### config.mk
export PLATFORM = asap7
export DESIGN_NAME = pc_stack
export DESIGN_NICKNAME = d
export VERILOG_FILES = /design/src/rtl/pc_stack.sv
export SDC_FILE = /design/constraint.sdc
export NUM_CORES = 1
export LEC_CHECK = 0
export ABC_AREA = 1
export BUFFER_PORTS_ARGS = -buffer_cell BUFx2_ASAP7_75t_R
export CAP_MARGIN = 15
export CORE_MARGIN = 0.75
export CORE_UTILIZATION = 40
export CORNER = WC
export CTS_CLUSTER_SIZE = 40
export DETAILED_ROUTE_END_ITERATION = 10
export GPL_TIMING_DRIVEN = 0
export PLACE_DENSITY_LB_ADDON = 0.08
export SYNTH_ARGS = -nofsm -noshare
export SYNTH_HDL_FRONTEND = slang
export SYNTH_SLANG_ARGS = --single-unit
export TNS_END_PERCENT = 30
### constraint.sdc
# times in ps, capacitances in fF
create_clock -name clk -period 619 [get_ports clk]
set_input_delay 92.85 -clock clk [delete_from_list [all_inputs] [get_ports clk]]
set_output_delay 92.85 -clock clk [all_outputs]
set_load 1 [all_outputs]
### src/rtl/pc_stack.sv
// pc_stack: program counter with an integrated return-address stack.
// Each cycle it performs at most one operation, in priority order
// load > call > ret > rel > inc > hold.
//
// Ports
//   clk, rst  : rising-edge clock; asynchronous active-high reset
//   in        : absolute target for load and call
//   off       : two's-complement offset for rel
//   load/call/ret/rel/inc : operation requests, sampled at each edge
//   out       : current PC (registered)
//   sp        : number of valid stack entries (registered)
//   full      : asserted when sp == DEPTH
//   empty     : asserted when sp == 0
//   err       : sticky overflow/underflow flag, cleared only by rst
module pc_stack #(
  parameter int WIDTH = 16,
  parameter int DEPTH = 8,
  parameter int STEP  = 1,
  localparam int SPW  = $clog2(DEPTH+1),
  localparam int IW   = (DEPTH > 1) ? $clog2(DEPTH) : 1
) (
  input  logic             clk,
  input  logic             rst,
  input  logic [WIDTH-1:0] in,
  input  logic [WIDTH-1:0] off,
  input  logic             load,
  input  logic             call,
  input  logic             ret,
  input  logic             rel,
  input  logic             inc,
  output logic [WIDTH-1:0] out,
  output logic [SPW-1:0]   sp,
  output logic             full,
  output logic             empty,
  output logic             err
);

  // Stack storage is not reset. Entries at or above sp are never read.
  logic [WIDTH-1:0] stk [DEPTH];

  logic [WIDTH-1:0] out_nx;
  logic [SPW-1:0]   sp_nx;
  logic             err_nx;
  logic             push;
  logic [WIDTH-1:0] ra;
  logic [SPW-1:0]   spm1;

  assign full  = (sp == SPW'(DEPTH));
  assign empty = (sp == '0);

  // Return address wraps modulo 2^WIDTH, like every other PC update.
  assign ra   = out + WIDTH'(STEP);
  assign spm1 = sp - SPW'(1);

  always_comb begin
    out_nx = out;
    sp_nx  = sp;
    err_nx = err;
    push   = 1'b0;
    if (load) begin
      out_nx = in;
    end else if (call) begin
      if (full) begin
        err_nx = 1'b1;
      end else begin
        push   = 1'b1;
        sp_nx  = sp + SPW'(1);
        out_nx = in;
      end
    end else if (ret) begin
      if (empty) begin
        err_nx = 1'b1;
      end else begin
        // sp-1 < DEPTH here, so the low IW bits address the entry.
        out_nx = stk[spm1[IW-1:0]];
        sp_nx  = spm1;
      end
    end else if (rel) begin
      out_nx = out + off;
    end else if (inc) begin
      out_nx = out + WIDTH'(STEP);
    end
  end

  always_ff @(posedge clk or posedge rst) begin
    if (rst) begin
      out <= '0;
      sp  <= '0;
      err <= 1'b0;
    end else begin
      out <= out_nx;
      sp  <= sp_nx;
      err <= err_nx;
    end
  end

  // Push only when not full, so sp < DEPTH and fits in IW bits.
  // Gated by rst so requests held during reset leave no trace.
  always_ff @(posedge clk) begin
    if (push && !rst) stk[sp[IW-1:0]] <= ra;
  end

endmodule

==> results of run 1 <==
-- metal layers --
layer	track usage [%]	vias to the layer above	routed length, um
M1	-	3546	-
M2	25.9	5122	1390
M3	22.1	371	1600
M4	2.04	48	199
M5	1.90	0	44
M6	0	0	0
M7	0	-	0
-- registers in the layout, indices dropped and copies added, names as in the netlist --
name and cells:
err 1, out 16, sp 4, stk 128
-- power groups by stage --
stage,Sequential (mW),Combinational [mW],Clock (mW)
after floorplan,0.465,0.518,0
after global placement,0.472,0.615,0
after detailed placement,0.472,0.616,0
after CTS,0.464,0.620,0.218
after global routing,0.471,0.650,0.226
final,0.464,0.619,0.216
-- synthesized netlist by cell type, types with 3 or more instances --
cell type / n / area share [%]
OA211x2: 18 / 1.7
NOR2x2: 3 / 0.34
INVx1: 79 / 2.7
XOR2x2: 31 / 3.9
NOR2x1: 131 / 9.0
BUFx6f: 5 / 0.57
OA21x2: 19 / 1.5
NAND2x2: 3 / 0.34
BUFx3: 8 / 0.55
AOI22x1: 6 / 0.69
OR3x1: 6 / 0.41
NAND2x1: 64 / 4.4
DFFHQNx1: 128 / 29
OA22x2: 16 / 1.8
DFFASRHQNx1: 21 / 6.3
NOR3x1: 3 / 0.38
AND2x2: 34 / 2.3
INVx2: 11 / 0.50
AO22x1: 25 / 2.6
AND3x1: 19 / 1.3
OAI21x1: 76 / 7.0
AOI21x1: 72 / 6.6
BUFx2: 41 / 2.4
OAI22x1: 12 / 1.4
AND2x4: 4 / 0.46
AO21x1: 139 / 9.6
-- worst register-to-register path, delay by kind of cell, from the launching register on --
| family | cells | stage delay (ps) |
|---|---|---|
| AO/OA/AOI/OAI | 5 | 154 |
| buffers and inverters | 4 | 190 |
| flip-flops | 1 | 93 |
| AND/OR/NAND/NOR | 2 | 113 |
-- worst max-delay path by stage --
stage	start	end	slack, ps	cells after the start
CTS	sp[0]$_DFFE_PP0P_	out[15]$_DFFE_PP0P_	37	11
floorplan	rst	stk[1][15]$_DFFE_PP_	72	8
global placement	rst	stk[1][5]$_DFFE_PP_	-62	9
finish	sp[0]$_DFFE_PP0P_	out[15]$_DFFE_PP0P_	37	11
detailed placement	rst	stk[1][12]$_DFFE_PP_	20	10
global route	sp[0]$_DFFE_PP0P_	out[15]$_DFFE_PP0P_	20	11
-- cell usage in the layout (no fill, tap or decap), drive strengths merged --
cell	count
AO221	1
XOR2	31
AO21	139
AO22	25
OAI21	76
DFFASRHQN	21
AND2	38
OAI22	12
TIEHI	21
BUF	151
INV	97
OA22	16
OR2	3
AOI211	2
AOI22	6
OA211	18
OR4	1
OR3	6
FA	1
DFFHQN	128
AND3	20
NOR3	3
CKINVDC	9
NAND2	67
NOR2	134
OA21	19
AOI21	72
XNOR2	2
NAND3	2
-- stage by stage --
stage	cell area [um2]	std cells	util (%)	power [mW]	worst slack (ps)
floorplan	128	1011	-	0.982	72.4
global placement	136	1201	43.5	1.09	-62.3
detailed placement	136	1203	43.6	1.09	19.6
CTS	145	1251	46.2	1.30	37.0
global route	145	1251	46.2	1.35	19.8
finish	145	1251	46.2	1.30	37.1
-- kinds of logic after synthesis --
kind of cell | synth area share, %
and+or+nand+nor | 19.9
buffers and inverters | 6.94
other | 0.0344
AOI/OAI and AO/OA | 33.2
xor gates and xnor gates | 4.16
DFF | 35.6
adders and majority gates | 0.161
-- repair_timing --
action	in CTS	in global routing
hold buffers	16	0
setup endpoints to repair	0	0
endpoints found under the hold margin	21	0
-- cell type report --
type / instances / area share [%]
Multi-Input combinational cell: 694 / 50.4
Tap cell: 130 / 2.62
Inverter: 91 / 2.88
Clock buffer: 17 / 2.33
Buffer: 56 / 3.22
Tie cell: 21 / 0.635
Timing Repair Buffer: 78 / 4.03
Sequential cell: 149 / 31.3
Clock inverter: 15 / 2.53
==> results.py, run 1 <==
metrics = {
    "outcome": {
        "status": "finished, final reports clean",
    },
    "final_layout": {
        "fill_cells": 1685,
        "multi_input_area_um2": 73.0,
        "insertedDiodeCount": 0,
        "syn_to_final_growth_pct": 13.8,
        "ff_latch_area_um2": 45.3,
        "fin_nets": 1148,
        "drive_gt1_share_pct": 27.9,
    },
    "synthesis": {
        "ys_seq_area_share_pct": 35.6,
        "syn_inst": 991,
        "ys_ff_latch": 149,
        "synthArstFlopShare_pct": 14.1,
        "avgSynthCellArea_um2": 0.128,
        "synth_cell_types": 39,
        "synth_warnings": 1,
        "synth-main-ff-cell": "DFFHQNx1",
        "synthesis.area_um2": 127,
    },
    "critical_path": {
        "regToRegEndpoint": "out[15]$_DFFE_PP0P_",
        "worstPathRequired_ps": 713,
        "slowest_delay_ps": 94,
        "critPathArrivalTime_ps": 676,
        "crit_family": "buffers and inverters",
        "cpMaxStageDelayCell": "DFFASRHQNx1",
        "endpoint_kind": "flop",
        "crit_fanout": 10,
        "cp_num_buf_inv": 4,
        "path_cells": "BUFx6f -> NAND2x2 -> INVx2 -> NOR2x1 -> INVx2 -> BUFx3 -> OA22x2 -> AO21x1 -> OAI21x1 -> AOI21x1 -> OAI21x1",
        "r2r_slack_ps": 37,
        "critPathLaunchType": "flop",
        "reg2reg_depth": 11,
        "r2r_start": "sp[0]$_DFFE_PP0P_",
        "crit_type": "flop to flop",
    },
    "grt": {
        "overflow": 0,
        "grt_max_degree": 18,
        "grt_pass1_vias": 8256,
        "track_usage_pct": 10.7,
        "grt_pass1_wl_um": 4790,
    },
    "run": {
        "maxCapViolCount": 0,
    },
    "clock_network": {
        "clock_sinks": 149,
        "cts.path.max_buffers": 2,
        "clkLatencyLatePin_ps": 128,
        "numCtsBuffers": 17,
        "post_cts_resized": 0,
        "clk_pin_slew_ps": 27,
        "tritoncts": "done",
        "cts_root_buf": "BUFx4",
        "h-tree-depth": 4,
        "cts_setup_buffers": 0,
    },
    "sta": {
        "fmax_mhz": 1720,
        "slew_violations": 0,
        "fin_crit_ps": 582,
        "hold_viol": 0,
        "setup_tns_ps": 0,
        "final.setup_skew_ps": 9.23,
        "hold_slack_ps": 10.8,
        "rsz0062_at_grt": "no",
        "setup_viol": 0,
        "slew_headroom_pct": 44.8,
        "fin_crit_sh_pct": 94.0,
        "worst_pin_slew_ps": 177,
    },
    "detailed_routing": {
        "via_per_inst": 7.26,
        "ant_nets": 0,
        "wl_um": 3240,
        "drc": 0,
        "drt_first_pass_iters": 3,
        "drt_iter0_drc": 143,
        "routedWlPerCell_um": 2.59,
        "num_vias": 9087,
    },
    "power": {
        "power_leakage_nw": 1530,
        "seq_power_share_pct": 35.7,
        "p_clk_share_pct": 16.6,
        "power_switching_share_pct": 38.2,
        "power.density_nw_per_um2": 8990,
        "pwr-share-comb_pct": 47.7,
        "p_int_mw": 0.802,
        "ir_worst_vdd_v": 0.00245,
        "power.switching_mw": 0.496,
    },
    "floorplanning": {
        "die_y_um": 19.3,
        "chipWidth_um": 19.3,
        "core_area_um2": 313,
        "start_util_pct": 40.6,
        "fp-row-count": 65,
        "dieArea_um2": 373,
        "ios": 62,
    },
    "place": {
        "place_hpwl_um": 2500,
        "place.gp.congestion": 0.590,
        "port_buffers": 60,
    },
    "worst_hold_path": {
        "hp-class": "primary input to asynchronous set/reset pin",
    },
}
Note: power is estimated with default switching activity, not from simulation.
==> run 2: changes to the inputs <==
CORE_ASPECT_RATIO = 0.75   (was unset)
REMOVE_ABC_BUFFERS = 1   (was unset)
==> run 2 against run 1 <==
  * Utilization about the same
  * Setup slack worse by 20 ps
  * Clock power up 15%
  * Clock-buffer cell count up 5
  * Sequential cell count unchanged
  * Register-to-register slack worse by 20 ps
==> results.py, run 2 (synthesized netlist as in run 1, its figures left out) <==
metrics = {
    "detailed_routing": {
        "wl_um": 3200,
        "wl_m2_um": 1560,
        "route.m3.wl_um": 1370,
        "ant_nets": 0,
        "m4_wirelength_um": 205,
        "via_per_inst": 7.59,
        "drt_iter0_drc": 125,
        "drc": 0,
        "drt_first_pass_iters": 4,
        "num_vias": 9210,
        "routedWlPerCell_um": 2.64,
    },
    "critical_path": {
        "critPathLaunchType": "flop",
        "slowest_delay_ps": 101,
        "reg2reg_depth": 11,
        "worstPathRequired_ps": 706,
        "endpoint_kind": "flop",
        "crit_fanout": 21,
        "path_cells": "BUFx6f -> NAND2x2 -> NOR2x2 -> AND2x4 -> NAND2x1 -> OA21x2 -> OR2x6 -> NAND2x2 -> INVx4 -> OAI21x1 -> OAI22x1",
        "cpMaxStageDelayCell": "DFFASRHQNx1",
        "crit_type": "flop to flop",
        "cp_common_cell": "NAND2x2",
        "r2r_slack_ps": 17,
        "regToRegEndpoint": "out[6]$_DFFE_PP0P_",
        "r2r_start": "sp[0]$_DFFE_PP0P_",
        "critPathArrivalTime_ps": 689,
    },
    "floorplanning": {
        "die_y_um": 16.9,
        "chipWidth_um": 22.1,
        "dieArea_um2": 374,
        "fp-row-count": 56,
        "start_util_pct": 40.9,
        "ios": 62,
        "core_area_um2": 311,
    },
    "clock_network": {
        "tritoncts": "done",
        "cts_root_buf": "BUFx4",
        "numCtsBuffers": 17,
        "clkLatencyLatePin_ps": 129,
        "cts.path.max_buffers": 2,
        "clock_sinks": 149,
        "clk_pin_slew_ps": 25,
        "h-tree-depth": 4,
    },
    "final_layout": {
        "final_common_cell": "AO21x1",
        "largest_register_ff_count": 128,
        "final_util_pct": 46.3,
        "stdcell_count": 1214,
        "insertedDiodeCount": 0,
        "syn_to_final_growth_pct": 13.2,
        "fin_nets": 1129,
        "drive_gt1_share_pct": 27.7,
        "design_area_um2": 144,
        "final_cell_mix": "139 x AO21x1, 130 x NOR2x1, 128 x DFFHQNx1",
    },
    "sta": {
        "fmax_mhz": 1660,
        "slew_headroom_pct": 7.34,
        "slew_violations": 0,
        "hold_slack_ps": 23.4,
        "layout_setup_ws_ps": 17.0,
        "rsz0062_at_grt": "no",
        "fin_crit_ps": 602,
        "worst_pin_slew_ps": 297,
        "hold_viol": 0,
        "final.setup_skew_ps": 7.94,
        "fin_crit_sh_pct": 97.2,
        "setup_tns_ps": 0,
        "setup_viol": 0,
    },
    "place": {
        "place.gp.congestion": 0.553,
        "place_hpwl_um": 2300,
        "placedCellCount": 1153,
        "postPlaceCellArea_um2": 135,
        "port_buffers": 61,
        "dp_worst_setup_slack_ps": -228,
    },
    "grt": {
        "track_usage_pct": 10.6,
        "overflow": 0,
        "grt_pass1_vias": 8163,
        "grt_pass1_wl_um": 4770,
        "grt_max_degree": 27,
    },
    "power": {
        "power_leakage_nw": 1610,
        "p_int_mw": 0.848,
        "seq_power_share_pct": 35.1,
        "p_clk_share_pct": 18.6,
        "power.total_mw": 1.33,
        "power.switching_mw": 0.480,
        "power.density_nw_per_um2": 9240,
        "pwr-share-comb_pct": 46.3,
        "power_switching_share_pct": 36.1,
        "ir_worst_vdd_v": 0.00325,
    },
    "outcome": {
        "status": "finished, final reports clean",
    },
    "worst_hold_path": {
        "min_to": "out[14]$_DFFE_PP0P_",
        "worstHoldStart": "in[14]",
        "holdPathStages": 4,
        "hp-class": "primary input to flop",
    },
    "run": {
        "maxCapViolCount": 0,
    },
}
-- run 2: cell count changes in the layout (fill, tap and decap cells not counted), moves of 3 or more --
cell,previous run,this run
BUFx6f,7,23
INVx6,5,1
INVx2,11,16
BUFx2,117,86
CKINVDCx6p67,3,0
BUFx3,8,2
INVx3,1,7
BUFx24,0,4
INVx1,79,72
CKINVDCx8,3,0
-- run 2: cell type report --
cell class	instances	area, um2
fillers	1631	167
inverters	91	4.32
flip-flops and latches	149	45.3
clock inverters	10	1.11
repair buffers	115	10.7
tie cells	21	0.919
well taps	112	3.27
clock buffers	22	5.23
multi-input cells	694	73.1
-- run 2: what timing repair did --
action / CTS / global route
pin swaps: 1 / 0
resized for setup: 6 / 3
endpoints found under the setup margin: 66 / 9
setup buffers: 11 / 0
endpoints found under the hold margin: 21 / 1
hold buffers: 16 / 1
-- run 2: power by group through the flow --
stage | logic [mW] | clock network [mW] | registers [mW]
2_1_floorplan | 0.488 | 0 | 0.473
3_3_place_gp | 0.583 | 0 | 0.483
3_5_place_dp | 0.592 | 0 | 0.483
4_1_cts | 0.615 | 0.249 | 0.467
5_1_grt | 0.646 | 0.257 | 0.474
6_report | 0.615 | 0.248 | 0.467
-- run 2: worst max-delay path by stage --
stage                     depth (start not counted)                    to               from
after floorplan                                   6  stk[1][12]$_DFFE_PP_  sp[0]$_DFFE_PP0P_
after global placement                            6  stk[1][12]$_DFFE_PP_  sp[0]$_DFFE_PP0P_
after detailed placement                          9   out[13]$_DFFE_PP0P_  sp[1]$_DFFE_PP0P_
after CTS                                        11  stk[5][11]$_DFFE_PP_  sp[0]$_DFFE_PP0P_
after global routing                             11    out[6]$_DFFE_PP0P_  sp[0]$_DFFE_PP0P_
final                                            11    out[6]$_DFFE_PP0P_  sp[0]$_DFFE_PP0P_
-- run 2: per-layer routing --
metal  track usage, %  share of wire, %  vias to the layer above
M1                  -                 -                     3508
M2               28.7                49                     5225
M3               18.8                43                      407
M4               2.40               6.4                       70
M5               2.23               1.8                        0
M6                  0                 0                        0
M7                  0                 0                        -
-- run 2: critical path: cells and delay by family, from the launching register on --
kind / cells / cell delay (ps)
buf+inv: 2 / 122
compound gates: 3 / 109
flops: 1 / 101
simple gates: 6 / 213
==> run 3: changes to the inputs <==
CAP_MARGIN = unset   (was 15)
MAX_ROUTING_LAYER = M5   (was unset)
==> run 3 against run 2 <==
  * Sequential cell count stayed put
  * Setup slack better by 3.1 ps
  * Routed wire length down 0.34%
  * Via count is 1.3% lower
  * Largest power group unchanged
  * Worst hold slack gained 0.19 ps
  * Combinational power hardly changed
  * Critical path type unchanged
  * Clock skew decreased by 0.36 ps
==> results.py, run 3 (synthesized netlist as in run 1, its figures left out) <==
metrics = {
    "outcome": {
        "status": "finished, final reports clean",
    },
    "final_layout": {
        "final_cell_mix": "139 x AO21x1, 130 x NOR2x1, 128 x DFFHQNx1",
        "largest_register_ff_count": 128,
        "design_area_um2": 144,
        "fill_cells": 1631,
        "syn_to_final_growth_pct": 13.2,
        "final_common_cell": "AO21x1",
        "final_util_pct": 46.3,
        "fin_nets": 1129,
        "drive_gt1_share_pct": 27.7,
        "insertedDiodeCount": 0,
    },
    "critical_path": {
        "crit_family": "simple AND/OR/NAND/NOR gates",
        "worstPathRequired_ps": 706,
        "crit_type": "flop to flop",
        "cp-startpoint": "sp[0]$_DFFE_PP0P_",
        "critPathArrivalTime_ps": 686,
        "cp_num_buf_inv": 2,
        "regToRegEndpoint": "out[6]$_DFFE_PP0P_",
        "path_cells": "BUFx6f -> NAND2x2 -> NOR2x2 -> AND2x4 -> NAND2x1 -> OA21x2 -> OR2x6 -> NAND2x2 -> INVx4 -> OAI21x1 -> OAI22x1",
        "cp_common_cell": "NAND2x2",
        "cpMaxStageDelayCell": "DFFASRHQNx1",
        "r2r_start": "sp[0]$_DFFE_PP0P_",
        "endpoint_kind": "flop",
        "slowest_delay_ps": 101,
        "crit_fanout": 21,
        "critPathLaunchType": "flop",
        "r2r_slack_ps": 20,
        "reg2reg_depth": 11,
    },
    "sta": {
        "worst_pin_slew_ps": 295,
        "fin_crit_ps": 599,
        "slew_headroom_pct": 7.71,
        "rsz0062_at_grt": "no",
        "setup_tns_ps": 0,
        "slew_violations": 0,
        "final.setup_skew_ps": 7.58,
        "hold_viol": 0,
        "fin_crit_sh_pct": 96.7,
        "fmax_mhz": 1670,
        "setup_viol": 0,
    },
    "detailed_routing": {
        "wl_um": 3190,
        "via_per_inst": 7.49,
        "num_vias": 9094,
        "drt_first_pass_iters": 3,
        "drc": 0,
        "drt_iter0_drc": 146,
        "routedWlPerCell_um": 2.63,
        "ant_nets": 0,
    },
    "clock_network": {
        "tritoncts": "done",
        "clk_pin_slew_ps": 25,
        "clkLatencyLatePin_ps": 128,
        "clock_sinks": 149,
        "h-tree-depth": 4,
        "numCtsBuffers": 17,
        "cts_root_buf": "BUFx4",
        "cts.path.max_buffers": 2,
    },
    "power": {
        "power.density_nw_per_um2": 9230,
        "power_leakage_nw": 1610,
        "ir_worst_vdd_v": 0.00325,
    },
    "grt": {
        "overflow": 0,
        "grt_max_degree": 27,
        "track_usage_pct": 13.8,
        "grt_pass1_vias": 8157,
        "grt_pass1_wl_um": 4780,
    },
    "floorplanning": {
        "die_y_um": 16.9,
        "chipWidth_um": 22.1,
        "dieArea_um2": 374,
        "core_area_um2": 311,
        "ios": 62,
        "start_util_pct": 40.9,
        "fp-row-count": 56,
    },
    "worst_hold_path": {
        "hp-class": "primary input to flop",
        "min_to": "out[14]$_DFFE_PP0P_",
        "worstHoldStart": "in[14]",
        "holdPathStages": 4,
    },
    "place": {
        "place.gp.congestion": 0.607,
        "postPlaceCellArea_um2": 135,
        "place_hpwl_um": 2300,
        "port_buffers": 61,
    },
    "run": {
        "maxCapViolCount": 0,
    },
}
==> run 3: cell counts in the layout (fill, tap and decap cells not counted) <==
No cell type changed its count.
==> run 3: final cells by class <==
| class | instances | area (um2) | area share [%] |
|---|---|---|---|
| flip-flops and latches | 149 | 45.3 | 31.5 |
| clock inverters | 10 | 1.11 | 0.770 |
| inverters | 91 | 4.32 | 3.00 |
| multi-input cells | 694 | 73.1 | 50.8 |
| clock buffers | 22 | 5.23 | 3.64 |
| well taps | 112 | 3.27 | 2.27 |
| tie cells | 21 | 0.919 | 0.638 |
| repair buffers | 115 | 10.7 | 7.42 |
==> run 3: worst reg2reg max path, stage by stage, from the launching register on <==
cell	delay (ps)
DFFASRHQNx1	101
BUFx6f	42
NAND2x2	39
NOR2x2	36
AND2x4	41
NAND2x1	16
OA21x2	42
OR2x6	38
NAND2x2	45
INVx4	79
OAI21x1	54
OAI22x1	26
==> run 3: worst max-delay path by stage <==
stage	endpoint	slack [ps]	cells after the start
2_1_floorplan	stk[1][12]$_DFFE_PP_	-110	6
3_3_place_gp	stk[1][12]$_DFFE_PP_	-388	6
3_5_place_dp	out[13]$_DFFE_PP0P_	-228	9
4_1_cts	stk[5][11]$_DFFE_PP_	13	11
5_1_grt	out[6]$_DFFE_PP0P_	2	11
6_report	out[6]$_DFFE_PP0P_	20	11
==> run 3: per-stage QoR <==
step	std cells	hold WS [ps]	power, mW	setup WS (ps)
3_3_place_gp	1128	77.6	1.07	-388
6_report	1214	23.6	1.33	20.1
5_1_grt	1214	15.5	1.38	2.46
2_1_floorplan	955	73.7	0.961	-110
4_1_cts	1212	0.304	1.33	13.5
3_5_place_dp	1153	77.7	1.08	-228
==> run 3: timing repair <==
action,4_1_cts,5_1_grt
setup endpoints to repair,66,9
hold endpoints to repair,21,1
setup buffers,11,0
gates resized for setup,6,3
pin swaps,1,0
hold buffers,16,1
==> run 3: layer usage <==
layer  vias up  routed length [um]  global-route usage (%)
M7           -                   0                       -
M1        3508                   -                       -
M3         380                1380                    18.7
M2        5137                1580                    28.7
M4          69                 171                    2.31
M6           0                   0                       -
M5           0                  57                    2.25
==> run 3: power by group <==
part / internal (mW) / switching [mW] / total (mW)
Sequential: 0.403 / 0.0631 / 0.467
Clock: 0.149 / 0.0979 / 0.247
Combinational: 0.296 / 0.317 / 0.615
Total: 0.848 / 0.478 / 1.33
